<file path="src/rtl/uart_pkg.sv">
// Shared UART definitions: frame state encoding, data width and the baud divider
// helper used by both the receiver and the transmitter.
package uart_pkg;

    localparam int DATA_BITS = 8;

    typedef enum logic [2:0] {
        IDLE,
        START,
        DATA,
        STOP,
        BREAK
    } uart_state_e;

    function automatic int clks_per_baud(input int clk_rate, input int baud_rate);
        return clk_rate / baud_rate;
    endfunction

endpackage

</file>
<file path="src/rtl/sync_2ff.sv">
// Generic two-flop synchroniser for asynchronous inputs; the reset value lets an
// idle-high line come out of reset without a false edge.
module sync_2ff #(
    parameter int               WIDTH     = 1,
    parameter logic [WIDTH-1:0] RESET_VAL = '1
) (
    input  logic             clk_i,
    input  logic             rst_i,
    input  logic [WIDTH-1:0] d_i,
    output logic [WIDTH-1:0] q_o
);

    logic [WIDTH-1:0] meta_q;
    logic [WIDTH-1:0] sync_q;

    always_ff @(posedge clk_i) begin
        if (rst_i) begin
            meta_q <= RESET_VAL;
            sync_q <= RESET_VAL;
        end else begin
            meta_q <= d_i;
            sync_q <= meta_q;
        end
    end

    assign q_o = sync_q;

endmodule

</file>
<file path="src/rtl/uart_rx.sv">
// 8N1 UART receiver: mid-bit start validation, centre sampling of each data bit,
// and a single-entry valid/ready output buffer with framing-error and overrun pulses.
module uart_rx
    import uart_pkg::*;
#(
    parameter int CLK_RATE  = 100_000_000,
    parameter int BAUD_RATE = 115_200
) (
    input  logic                 clk,
    input  logic                 areset,
    input  logic                 rxd_in,
    input  logic                 data_read_ready,
    output logic                 data_read_valid,
    output logic [DATA_BITS-1:0] data_out,
    output logic                 frame_error,
    output logic                 overrun
);

    localparam int CLKS_PER_BAUD = int'(clks_per_baud(CLK_RATE, BAUD_RATE));
    localparam int HALF_BAUD     = CLKS_PER_BAUD / 2;
    localparam int CNT_W         = $clog2(CLKS_PER_BAUD);

    localparam logic [CNT_W-1:0] CNT_FULL = CNT_W'(CLKS_PER_BAUD - 1);
    localparam logic [CNT_W-1:0] CNT_HALF = CNT_W'(HALF_BAUD - 1);
    localparam logic [2:0]       LAST_BIT = 3'(DATA_BITS - 1);

    generate
        if (CLKS_PER_BAUD < 4) begin : g_baud_chk
            $error("uart_rx: CLKS_PER_BAUD must be >= 4");
        end
    endgenerate

    logic rxd_s;

    sync_2ff #(
        .WIDTH     (1),
        .RESET_VAL (1'b1)
    ) u_sync (
        .clk_i (clk),
        .rst_i (areset),
        .d_i   (rxd_in),
        .q_o   (rxd_s)
    );

    uart_state_e          state_q,   state_d;
    logic [CNT_W-1:0]     clk_cnt_q, clk_cnt_d;
    logic [2:0]           bit_cnt_q, bit_cnt_d;
    logic [DATA_BITS-1:0] shift_q,   shift_d;
    logic [DATA_BITS-1:0] data_q,    data_d;
    logic                 valid_q,   valid_d;
    logic                 ferr_q,    ferr_d;
    logic                 ovr_q,     ovr_d;
    logic                 cnt_zero;

    assign cnt_zero = (clk_cnt_q == '0);

    always_ff @(posedge clk) begin
        if (areset) begin
            state_q   <= IDLE;
            clk_cnt_q <= '0;
            bit_cnt_q <= '0;
            shift_q   <= '0;
            data_q    <= '0;
            valid_q   <= 1'b0;
            ferr_q    <= 1'b0;
            ovr_q     <= 1'b0;
        end else begin
            state_q   <= state_d;
            clk_cnt_q <= clk_cnt_d;
            bit_cnt_q <= bit_cnt_d;
            shift_q   <= shift_d;
            data_q    <= data_d;
            valid_q   <= valid_d;
            ferr_q    <= ferr_d;
            ovr_q     <= ovr_d;
        end
    end

    always_comb begin : next_state
        state_d = state_q;
        case (state_q)
            IDLE:    if (!rxd_s) state_d = START;
            START:   if (cnt_zero) state_d = rxd_s ? IDLE : DATA;
            DATA:    if (cnt_zero && bit_cnt_q == LAST_BIT) state_d = STOP;
            STOP:    if (cnt_zero) state_d = rxd_s ? IDLE : BREAK;
            BREAK:   if (rxd_s) state_d = IDLE;
            default: state_d = IDLE;
        endcase
    end

    always_comb begin : datapath
        clk_cnt_d = clk_cnt_q;
        bit_cnt_d = bit_cnt_q;
        shift_d   = shift_q;
        data_d    = data_q;
        valid_d   = valid_q & ~data_read_ready;
        ferr_d    = 1'b0;
        ovr_d     = 1'b0;
        case (state_q)
            IDLE: begin
                if (!rxd_s) clk_cnt_d = CNT_HALF;
            end
            START: begin
                if (cnt_zero) begin
                    clk_cnt_d = CNT_FULL;
                    bit_cnt_d = '0;
                end else begin
                    clk_cnt_d = clk_cnt_q - CNT_W'(1);
                end
            end
            DATA: begin
                if (cnt_zero) begin
                    shift_d   = {rxd_s, shift_q[DATA_BITS-1:1]};
                    clk_cnt_d = CNT_FULL;
                    if (bit_cnt_q != LAST_BIT) bit_cnt_d = bit_cnt_q + 3'd1;
                end else begin
                    clk_cnt_d = clk_cnt_q - CNT_W'(1);
                end
            end
            STOP: begin
                if (!cnt_zero) begin
                    clk_cnt_d = clk_cnt_q - CNT_W'(1);
                end else if (!rxd_s) begin
                    ferr_d = 1'b1;
                end else if (!valid_q || data_read_ready) begin
                    // buffer is free, or is being drained on this very edge
                    data_d  = shift_q;
                    valid_d = 1'b1;
                end else begin
                    ovr_d = 1'b1;
                end
            end
            default: ;
        endcase
    end

    assign data_read_valid = valid_q;
    assign data_out        = data_q;
    assign frame_error     = ferr_q;
    assign overrun         = ovr_q;

endmodule

</file>
<file path="config.mk">
export PLATFORM = ihp-sg13g2
export DESIGN_NAME = uart_rx
export DESIGN_NICKNAME = d
export VERILOG_FILES = /design/src/rtl/uart_pkg.sv /design/src/rtl/sync_2ff.sv /design/src/rtl/uart_rx.sv
export SDC_FILE = /design/constraint.sdc
export NUM_CORES = 1
export LEC_CHECK = 0
export BUFFER_PORTS_ARGS = -buffer_cell sg13g2_buf_4
export CAP_MARGIN = 15
export CORE_ASPECT_RATIO = 0.5
export CORE_MARGIN = 18
export CORE_UTILIZATION = 30
export CTS_CLUSTER_DIAMETER = 60
export DETAILED_ROUTE_END_ITERATION = 6
export PLACE_DENSITY = 0.48
export SLEW_MARGIN = 0
export SYNTH_ARGS = -nofsm -noshare
export SYNTH_HDL_FRONTEND = slang
export SYNTH_SLANG_ARGS = --single-unit
</file>
<file path="constraint.sdc">
create_clock -name clk -period 1.4 [get_ports clk]
set_input_delay 0.21 -clock clk [delete_from_list [all_inputs] [get_ports clk]]
set_output_delay 0.21 -clock clk [all_outputs]
set_load 0.05 [all_outputs]
</file>
# Word level (Yosys, flattened, before mapping)
# Index checks and enable logic that the tools add are counted.
# totals
register_bits	37
latch_bits	0
ramBits	0
romBits	0
in_bits	4
output_inout_bits	11
word_cells	68
memories	0
# op_classes
add_sub_neg	2
mul	0
div_mod_pow	0
magnitude_cmp	0
n_eq_ne	14
n_shift	0
muxes	22
bitwise	5
n_reduce_logical	15
# ops
op	count
10-bit 2-to-1 mux	3
10-bit one-hot mux with 3 select lines	1
3-bit 2-to-1 mux	9
3-bit one-hot mux with 5 select lines	1
2-bit != test, second input constant	7
10-bit logical NOT	1
10-bit by 1-bit subtractor with 10-bit output, second input constant	1
4-bit AND reduction	2
3-bit by 2-bit equality test with 1-bit output, second input constant	2
3-bit equality test, second input constant	2
1-bit 2-to-1 mux	6
3-bit one-hot mux with 2 select lines	1
5-bit AND reduction	1
1-bit inverter	4
4-bit OR reduction	1
3-bit by 1-bit adder with 3-bit output, second input constant	1
3-bit by 1-bit equality test with 1-bit output, second input constant	1
3-bit logical NOT	1
3-bit != test, second input constant	1
3-bit AND reduction	1
3-bit nonzero test	1
3-bit OR reduction	1
2-bit 2-to-1 mux	1
2-bit by 1-bit != test with 1-bit output, second input constant	1
7 further kinds	7

# Longest topological paths before layout
# Gate-level depths: netlist of the first run.
# logic_depth
depth_word	6
ltp_mapped	7
mapped_depth_nobuf	5

# Hierarchy
# Synthesis of the first run repeated with hierarchy kept, for this count alone.
# hier_totals
hier_cells	212
area_unflattened_um2	3441.9
# by_module_without_submodules
mod	n_inst	cells_per_inst	area_per_inst_um2	seq_area_each_um2
uart_rx	1	207	3318.5	1714.6
sync_2ff	1	5	123.4	98.0

# Least setup slack after synthesis of the first run
# Ideal clock, no wire load.
# synth_path
path_type	flip-flop to flip-flop
from	register clk_cnt_q[0]
to	register bit_cnt_q[2]
t_arrival_ns	1.127
t_required_ns	1.262
slack_ns	0.135
stages_incl_launch_ff	8
path_buffers	2
path_cell_list	dfrbpq_1 > or4_1 > buf_4 > nor4_2 > and2_1 > buf_8 > nand3_1 > a221oi_1
# synth_between
elab_chain_cells	3
word_cells_on_any_way	4
# synth_rtl
item	line	source
from (decl)	uart_rx.sv:46	logic [CNT_W-1:0] clk_cnt_q, clk_cnt_d;
from (signal assigned)	uart_rx.sv:69	clk_cnt_q <= clk_cnt_d;
10-bit logical NOT *	uart_rx.sv:55	assign cnt_zero = (clk_cnt_q == '0);
2-bit != test (no line)	-	
4-bit AND reduction (no line) *	-	
to (signal assigned)	uart_rx.sv:70	bit_cnt_q <= bit_cnt_d;
to (decl)	uart_rx.sv:47	logic [2:0] bit_cnt_q, bit_cnt_d;
# Mark *: on every way between the ends. The rest lies on a longest branch, timed or not.
# A chain may end at the register's enable or synchronous reset.

# Worst setup path in the final report of the first run
# layout_path
from	register clk_cnt_q[0]
to	register shift_q[5]
# layout_between
elab_chain_cells	2
# layout_rtl
item	line	source
10-bit logical NOT	uart_rx.sv:55	
2-bit AND reduction (no line)	-	
to (signal assigned)	uart_rx.sv:71	shift_q <= shift_d;
to (decl)	uart_rx.sv:48	logic [DATA_BITS-1:0] shift_q, shift_d;
# Every way passes these cells.

==> results of run 1 <==
[metal layers]
layer	part of all wire [%]	GRT usage, %
Metal2	52	9.24
Metal3	46	6.96
Metal4	1.7	0.0868
Metal5	0	0
[registers in the layout (all words and copies together) (netlist names)]
| register | count |
|---|---|
| clk_cnt_q | 10 |
| data_out | 8 |
| shift_q | 8 |
| bit_cnt_q | 3 |
| state_q | 3 |
| data_read_valid | 1 |
| frame_error | 1 |
| overrun | 1 |
| u_sync.meta_q | 1 |
| u_sync.q_o | 1 |
[path summary, 6_finish.rpt]
| kind | to |
|---|---|
| worst max register to register | shift_q[5] |
| worst min-delay path | bit_cnt_q[2] |
| worst min register to register | u_sync.q_o |
| worst max-delay path | shift_q[5] |
[cell usage after synthesis (all sizes together)]
cell	n	area share, %
nand2	42	9.1
and2	5	1.3
nor2	15	3.2
nor4	5	1.9
nand4	1	0.32
nor3	10	2.7
nand3b	2	0.75
nand2b	3	0.80
xnor2	1	0.43
or4	2	0.85
buf	12	3.8
and3	1	0.37
a21oi	32	8.5
o21ai	11	2.9
tiehi	1	0.21
or3	2	0.80
mux2	2	1.1
inv	5	0.80
nand3	4	1.1
a22oi	1	0.32
a221oi	3	1.3
or2	6	1.6
and4	2	0.85
dfrbpq	37	53
nor2b	6	1.6
[final cells by class]
type / instances / share of cell area, %
flip-flops and latches: 37 / 44.1
multi-input cells: 156 / 34.6
repair buffers: 34 / 8.56
tie cells: 37 / 6.53
clock buffers: 9 / 5.16
inverters: 5 / 0.662
clock inverters: 3 / 0.397
[cell families after synthesis]
group,count (synthesis)
multiplexers,2
AND/OR/NAND/NOR,106
AO/OA/AOI/OAI,47
other,1
XOR/XNOR,1
buffers and inverters,17
flip-flops,37
[power breakdown]
group	internal (mW)	switching [mW]
sequential	1.47	0.0212
combinational	0.0978	0.134
clock	0.478	0.289
total	2.05	0.445
[repair_timing]
action / 4_1_cts / 5_1_grt
setup buffers: 0 / 3
setup endpoints to repair: 0 / 14
resized for setup: 0 / 2
[cell usage in the layout (no fill, tap or decap), types with 6 or more instances in the layout]
cell,Yosys,final
buf_4,1,14
buf_8,2,9
tiehi,1,37
buf_1,8,18
dfrbpq_1,37,37
nand2_1,41,41
or2_1,6,6
o21ai_1,11,11
inv_1,5,8
nor2_1,15,15
nor2b_1,6,6
a21oi_1,32,32
nor3_1,10,10
==> flow_summary.json, run 1 <==
{
  "cp_num_buf_inv": 3,
  "hold_class": "in2reg",
  "hold_ws_ns": 0.203,
  "initial_core_util_pct": 31.5,
  "p_leak_nw": 429,
  "post_drt_wl_per_cell_um": 19.9,
  "fin_util_pct": 38.1,
  "synth-xor-area-share_pct": 0.427,
  "grt_pass1_vias": 1612,
  "ys_seq_elements": 37,
  "netlist_instances": 211,
  "cts_buffer_depth": 2,
  "dp.cells": 266,
  "worst_slew_pin_slew_ns": 0.363,
  "wl_mm": 5.58,
  "clk_latency_ns": 0.17,
  "cp.arrival_ns": 1.33,
  "synthMuxAreaShare_pct": 1.12,
  "cp_top_family": "simple AND/OR/NAND/NOR gates",
  "syn_area_per_cell_sq_um": 16.1,
  "min_path_cells": 2,
  "grt_antenna_before_repair": 0,
  "wl_metal4_um": 95,
  "syn-cell-area_sq_um": 3400,
  "fillers": 706,
  "post-route-period-util_pct": 92.0,
  "dr.pass1.iters": 4,
  "fmax_ghz": 0.777,
  "wl_metal3_mm": 2.58,
  "tritoncts": "done",
  "dieArea_sq_um": 20800,
  "setup.worst_path.end_class": "flip-flop",
  "finalNetCount": 284,
  "multi_input_area_sq_um": 1420,
  "drc": 0,
  "path_depth": 8,
  "r2r_slack_ns": 0.11,
  "synth_compound_area_share_pct": 13.1,
  "worst_ep_required_time_ns": 1.44,
  "cts_inserted_buffers": 9,
  "power_mw": 2.49,
  "cp-startpoint": "clk_cnt_q[0]",
  "grt_setup_unrepaired": "false",
  "ys_seq_area_share_pct": 53.3,
  "hold_start": "areset",
  "slowest_delay_ns": 0.24,
  "cp_cell_sequence": "or4_1 > nor4_2 > buf_2 > buf_2 > and2_1 > buf_1 > nand2_1 > a21oi_1",
  "cts-root-buf": "buf_8",
  "final_cell_area_sq_um": 4110,
  "r2r_cells": 8,
  "crit_slowest_cell": "or4_1",
  "dp_slack_ns": 0.0748,
  "crit_top_cell": "buf_2",
  "placed_cell_area_sq_um": 3860,
  "wl_metal2_mm": 2.91,
  "grt.total_usage_pct": 4.01,
  "register_area_sq_um": 1810,
  "rows": 19,
  "core_area_sq_um": 10800,
  "yosysUniqueCellTypes": 32,
  "drive_gt1_share_pct": 10.7,
  "start_kind": "flip-flop",
  "layout.cells.non_filler": 281,
  "die_w_um": 187,
  "path_max_fanout": 5,
  "status": "finished clean",
  "cts.sinks": 37,
  "vias_per_cell": 5.41,
  "drv_fanout": 0,
  "finalMaxSlewViolations": 0,
  "cts_hold_buffers": 0,
  "setup_viol": 0,
  "grt_max_degree": 9,
  "syn2layout_area_growth_pct": 21.0,
  "ios": 15,
  "port_buffers": 14,
  "htreeDepth": 3,
  "max_cap_viol_count": 0,
  "path_clk_slew_ns": 0.03,
  "dp_hpwl_mm": 4.22,
  "diodes": 0,
  "synth_comb_area_leader": "simple AND/OR/NAND/NOR gates",
  "tap-cell-count": 0,
  "hold_violations": 0,
  "maxSlewHeadroom_pct": 85.5,
  "ant_nets": 0,
  "final.min_clock_period_ns": 1.29,
  "synth-simple-area-share_pct": 27.2,
  "grt_overflow_total": 0,
  "critPathKind": "reg2reg",
  "route.vias.total": 1520,
  "power_density_nw_per_um2": 606,
  "ys_warn_count": 1,
  "fp.dieH_um": 111,
  "gp_congestion": 0.450,
  "timing.rr.start": "clk_cnt_q[0]",
  "ir_drop_mv": 4.64,
  "setup_ws_ns": 0.112,
  "grt_first_pass_wirelength_mm": 9.30,
  "skew_ns": 0.00205,
  "dr.first_iter.drc_count": 94,
  "final.setup.tns_ns": 0
}
Note: power is estimated with default switching activity, not from simulation.
==> inputs of run 2 (changes only) <==
- CELL_PAD_IN_SITES_DETAIL_PLACEMENT: not set -> 1
- CELL_PAD_IN_SITES_GLOBAL_PLACEMENT: not set -> 1
- PLACE_DENSITY: 0.48 -> 0.57
- SYNTH_HIERARCHICAL: not set -> 1
- TNS_END_PERCENT: not set -> 1
==> run 2 against run 1 <==
Final area down 0.26%; largest cell class unchanged; clock skew up 0.0027 ns; area after synthesis up 1.3%; die area up 0.95%; sequential power up 15%; sequential share of layout area up 0.12 points; via count up 0.66%; synthesized cell count up 0.47%; combinational power rose to 4.2 times the previous value; fmax up 3.4%; worst hold slack better by 0.0025 ns; clock power up 0.9%; largest power group unchanged.
==> flow_summary.json, run 2 <==
{
  "grt_setup_unrepaired": "false",
  "finalMaxSlewViolations": 0,
  "syn_area_per_cell_sq_um": 16.2,
  "grt_first_pass_wirelength_mm": 10.4,
  "grt_overflow_total": 0,
  "ys_seq_area_share_pct": 52.7,
  "diodes": 0,
  "drive_gt1_share_pct": 11.1,
  "worst_slew_pin_slew_ns": 0.399,
  "crit_slowest_cell": "nand3_1",
  "cts-root-buf": "buf_8",
  "drv_fanout": 0,
  "status": "finished clean",
  "dr.pass1.iters": 4,
  "gp_congestion": 0.471,
  "hold_ws_ns": 0.206,
  "yosysTopAreaCell": "dfrbpq_1",
  "tap-cell-count": 0,
  "ir_drop_mv": 13.0,
  "grt_antenna_before_repair": 0,
  "wl_mm": 6.15,
  "fin_util_pct": 37.8,
  "layout_commonest_cell": "nand2_1",
  "syn2layout_area_growth_pct": 19.2,
  "ios": 15,
  "start_kind": "flip-flop",
  "synth_top_cells_by_count": "44 x nand2_1, 37 x dfrbpq_1, 33 x a21oi_1, 11 x o21ai_1, 10 x nor2_1",
  "netlist_instances": 212,
  "ys_seq_elements": 37,
  "final.setup.tns_ns": 0,
  "fmax_ghz": 0.803,
  "htreeDepth": 3,
  "core_area_sq_um": 10900,
  "cts_inserted_buffers": 9,
  "setup_viol": 0,
  "syn-cell-area_sq_um": 3440,
  "path_clk_slew_ns": 0.03,
  "power_density_nw_per_um2": 842,
  "setup_ws_ns": 0.155,
  "grt_max_degree": 9,
  "fillers": 781,
  "placed_cell_area_sq_um": 3860,
  "synth_top_area_share_pct": 52.7,
  "worst_ep_required_time_ns": 1.45,
  "skew_ns": 0.00471,
  "path_max_fanout": 4,
  "tritoncts": "done",
  "wl_metal4_um": 5,
  "vias_per_cell": 5.46,
  "slowest_delay_ns": 0.22,
  "dr.first_iter.drc_count": 82,
  "ant_nets": 0,
  "rows": 19,
  "post-cts-setup-buffers": 0,
  "cts_buffer_depth": 2,
  "dieArea_sq_um": 20900,
  "layout_common_cells": "44 x nand2_1, 37 x dfrbpq_1, 37 x tiehi",
  "ys_top_cells_by_area": "dfrbpq_1 53%, nand2_1 9.3%, a21oi_1 8.7%, a221oi_1 3.0%, o21ai_1 2.9%",
  "synth.most_common_cell": "nand2_1",
  "max_cap_viol_count": 0,
  "drc": 0,
  "route.vias.total": 1530,
  "die_w_um": 187,
  "p_leak_nw": 416,
  "grt.total_usage_pct": 4.34,
  "largest_reg_flops": 10,
  "grt_pass1_vias": 1683,
  "top_register": "clk_cnt_q",
  "setup.worst_path.end_class": "flip-flop",
  "post-route-period-util_pct": 88.9,
  "cp_cell_sequence": "nor4_2 > nand3_1 > o21ai_1 > buf_1 > mux2_2 > nor2_1",
  "critPathKind": "reg2reg",
  "post_drt_wl_per_cell_um": 22.0,
  "hold_class": "in2reg",
  "initial_core_util_pct": 31.7,
  "maxSlewHeadroom_pct": 84.1,
  "final_cell_area_sq_um": 4100,
  "port_buffers": 14,
  "wl_metal2_mm": 3.44,
  "cp.arrival_ns": 1.29,
  "clk_latency_ns": 0.17,
  "cts.sinks": 37,
  "dp_hpwl_mm": 4.68,
  "final.min_clock_period_ns": 1.25,
  "ys_warn_count": 4,
  "cts_hold_buffers": 0,
  "finalNetCount": 283,
  "dp_slack_ns": 0.102,
  "hold_violations": 0,
  "wl_metal3_mm": 2.71,
  "fp.dieH_um": 112,
  "synthFlopType": "dfrbpq_1",
  "cts_resized": 0,
  "yosysUniqueCellTypes": 30
}
-- run 2: cell types whose count changed after synthesis, moves of 5 or more --
cell / previous run / this run
buf_1: 8 / 2
nor3_1: 10 / 4
buf_4: 1 / 6
nand2b_1: 3 / 8
nor2_1: 15 / 10
-- run 2: area by class of cell --
cell class | count | area (sq um) | share of cell area, %
clock buffer | 9 | 212 | 5.17
clock inverter | 3 | 16.3 | 0.398
inverter | 9 | 49.0 | 1.19
multi-input combinational | 152 | 1400 | 34.2
sequential | 37 | 1810 | 44.2
tie | 37 | 269 | 6.55
timing repair buffer | 33 | 341 | 8.31
-- run 2: logic make-up (layout without fill, tap and decap cells) --
| logic type | after synthesis | after routing | synth area share (%) |
|---|---|---|---|
| AOI/OAI and AO/OA | 52 | 52 | 14.9 |
| muxes | 1 | 1 | 0.580 |
| other | 2 | 37 | 0.422 |
| and+or+nand+nor | 98 | 98 | 24.6 |
| buffers and inverters | 21 | 54 | 6.43 |
| DFF | 37 | 37 | 52.7 |
| xor gates and xnor gates | 1 | 1 | 0.422 |
-- run 2: stage by stage --
stage                     cells  power [mW]
after floorplan             247        2.47
after global placement      268        2.67
after detailed placement    268        2.68
after CTS                   280        3.47
after global routing        280        3.68
final                       280        3.45
-- run 2: path summary, 6_finish.rpt --
check | start | end | slack (ns) | cells past startpoint
hold / removal | areset | data_read_valid | 0.21 | 2
setup reg to reg | clk_cnt_q[3] | clk_cnt_q[0] | 0.15 | 6
hold reg to reg | u_sync/meta_q | u_sync/q_o | 0.28 | 1
setup / recovery | clk_cnt_q[3] | clk_cnt_q[0] | 0.15 | 6
-- run 2: routing by layer --
| layer | share of wire (%) | up-vias | track usage (%) |
|---|---|---|---|
| Metal2 | 56 | 673 | 10.8 |
| Metal1 | - | 855 | - |
| Metal4 | 0.081 | 0 | 0 |
| Metal3 | 44 | 2 | 7.05 |
| Metal5 | 0 | - | 0 |
-- run 2: power by group --
part	switching [mW]	total [mW]	internal (mW)
Sequential	0.0869	1.71	1.62
Combinational	0.586	0.969	0.383
Clock	0.296	0.774	0.478
-- run 2: critical path, delay by kind of cell (launching register included) --
kind	cells	cell delay (ns)
simple gates	3	0.46
flops	1	0.19
compound gates	1	0.17
buf+inv	1	0.16
mux	1	0.14
==> inputs of run 3 (changes only) <==
- CELL_PAD_IN_SITES_DETAIL_PLACEMENT: 1 -> not set
- CELL_PAD_IN_SITES_GLOBAL_PLACEMENT: 1 -> not set
- CORE_MARGIN: 18 -> 22
- CTS_CLUSTER_DIAMETER: 60 -> not set
- PLACE_DENSITY: 0.57 -> 0.48
==> run 3 against run 2 <==
Fmax shrank 0.25%; combinational power about the same; final area rose by 0.31%; via count shrank 0.13%; clock skew decreased by 0.0016 ns; sequential share of layout area shrank 0.14 points; sequential power about the same; power is 0.14% higher; global-route usage decreased by 0.61 points; die area up 12%; worst hold slack worse by 0.027 ns.
==> flow_summary.json, run 3 (same netlist as run 2, synthesis figures left out) <==
{
  "final.setup.tns_ns": 0,
  "wl_mm": 5.91,
  "grt_setup_unrepaired": "false",
  "fp.dieH_um": 120,
  "post_drt_wl_per_cell_um": 20.9,
  "tap-cell-count": 0,
  "start_kind": "flip-flop",
  "hold_start": "areset",
  "htreeDepth": 3,
  "hold_ws_ns": 0.178,
  "cts.sinks": 37,
  "fmax_ghz": 0.801,
  "dr.pass1.iters": 4,
  "cp-startpoint": "clk_cnt_q[5]",
  "wl_metal2_mm": 3.26,
  "slowest_delay_ns": 0.30,
  "drv_fanout": 0,
  "cp.arrival_ns": 1.29,
  "timing.rr.start": "clk_cnt_q[5]",
  "grt_first_pass_wirelength_mm": 9.73,
  "critPathKind": "reg2reg",
  "skew_ns": 0.00310,
  "cts-root-buf": "buf_8",
  "initial_core_util_pct": 31.7,
  "layout_commonest_cell": "nand2_1",
  "fin_util_pct": 37.9,
  "worst_slew_pin_slew_ns": 0.314,
  "grt_max_degree": 9,
  "grt.total_usage_pct": 3.72,
  "r2r_cells": 5,
  "power_density_nw_per_um2": 840,
  "min_path_cells": 2,
  "drive_gt1_share_pct": 9.89,
  "diodes": 0,
  "ios": 15,
  "rows": 19,
  "highest_layer": "Metal4",
  "port_buffers": 14,
  "setup_viol": 0,
  "cp_cell_sequence": "nor4_2 > and3_1 > and4_1 > nand2_1 > a21oi_1",
  "dr.first_iter.drc_count": 63,
  "status": "finished clean",
  "cts_buffer_depth": 2,
  "r2r-end": "data_out[0]",
  "ir_drop_mv": 9.55,
  "largest_reg_flops": 10,
  "wl_metal3_mm": 2.59,
  "fillers": 704,
  "route.vias.total": 1528,
  "die_w_um": 195,
  "crit_slowest_cell": "and4_1",
  "tritoncts": "done",
  "ant_nets": 0,
  "setup.worst_path.end_class": "flip-flop",
  "core_area_sq_um": 10900,
  "cts_inserted_buffers": 9,
  "vias_per_cell": 5.40,
  "p_leak_nw": 435,
  "grt_pass1_vias": 1643,
  "dieArea_sq_um": 23400,
  "r2r_slack_ns": 0.15,
  "dp_hpwl_mm": 4.56,
  "path_clk_slew_ns": 0.03,
  "grt_overflow_total": 0,
  "path_max_fanout": 8,
  "hold_violations": 0,
  "finalNetCount": 286,
  "whs_endpoint": "state_q[0]",
  "grt_antenna_before_repair": 0,
  "layout_common_cells": "44 x nand2_1, 37 x dfrbpq_1, 37 x tiehi",
  "hold_class": "in2reg",
  "max_cap_viol_count": 0,
  "clk_latency_ns": 0.17,
  "gp_congestion": 0.477,
  "maxSlewHeadroom_pct": 87.5,
  "cp_top_family": "simple AND/OR/NAND/NOR gates",
  "top_register": "clk_cnt_q",
  "drc": 0,
  "syn2layout_area_growth_pct": 19.6,
  "final.min_clock_period_ns": 1.25,
  "wl_metal4_um": 52,
  "cts_hold_buffers": 0,
  "cp_num_buf_inv": 0,
  "finalMaxSlewViolations": 0,
  "post-route-period-util_pct": 89.2,
  "worst_ep_required_time_ns": 1.45
}
==> run 3: cell count changes in the layout (fill, tap and decap cells not counted), sizes merged <==
cell,before,now
buf,42,45
==> run 3: routing by layer <==
layer	track usage (%)	vias up
Metal5	0	-
Metal1	-	860
Metal4	0	0
Metal3	6.18	9
Metal2	9.10	659
==> run 3: worst max path at each step <==
| stage | to | slack [ns] | cells past startpoint |
|---|---|---|---|
| 2_1_floorplan | data_out[6] | 0.28 | 7 |
| 3_3_place_gp | shift_q[3] | 0.14 | 6 |
| 3_5_place_dp | shift_q[6] | 0.12 | 6 |
| 4_1_cts | shift_q[3] | 0.12 | 6 |
| 5_1_grt | data_out[3] | 0.02 | 5 |
| 6_report | data_out[0] | 0.15 | 5 |
==> run 3: through the flow <==
step	setup WS, ns	cell area (sq um)	power, mW	instances
floorplan	0.285	3700	2.47	247
finish	0.152	4120	3.46	283
CTS	0.120	4100	3.47	281
global route	0.0199	4120	3.65	283
detailed placement	0.124	3870	2.66	269
global placement	0.135	3870	2.67	269
==> run 3: area by class of cell <==
class / count / area [sq um] / share of cell area, %
clock buffers: 9 / 212 / 5.16
clock inverters: 3 / 16.3 / 0.397
inverters: 9 / 49.0 / 1.19
multi-input cells: 152 / 1390 / 33.9
flip-flops and latches: 37 / 1810 / 44.0
tie cells: 37 / 269 / 6.53
repair buffers: 36 / 363 / 8.82
==> run 3: where the power goes <==
group	internal, mW	switching, mW
Clock	0.478	0.306
Combinational	0.388	0.580
Sequential	1.62	0.0830
==> run 3: timing repair <==
item / CTS / global route
hold endpoints to repair: 0 / 0
setup buffers: 0 / 2
setup endpoints to repair: 0 / 1
resized for setup: 0 / 0
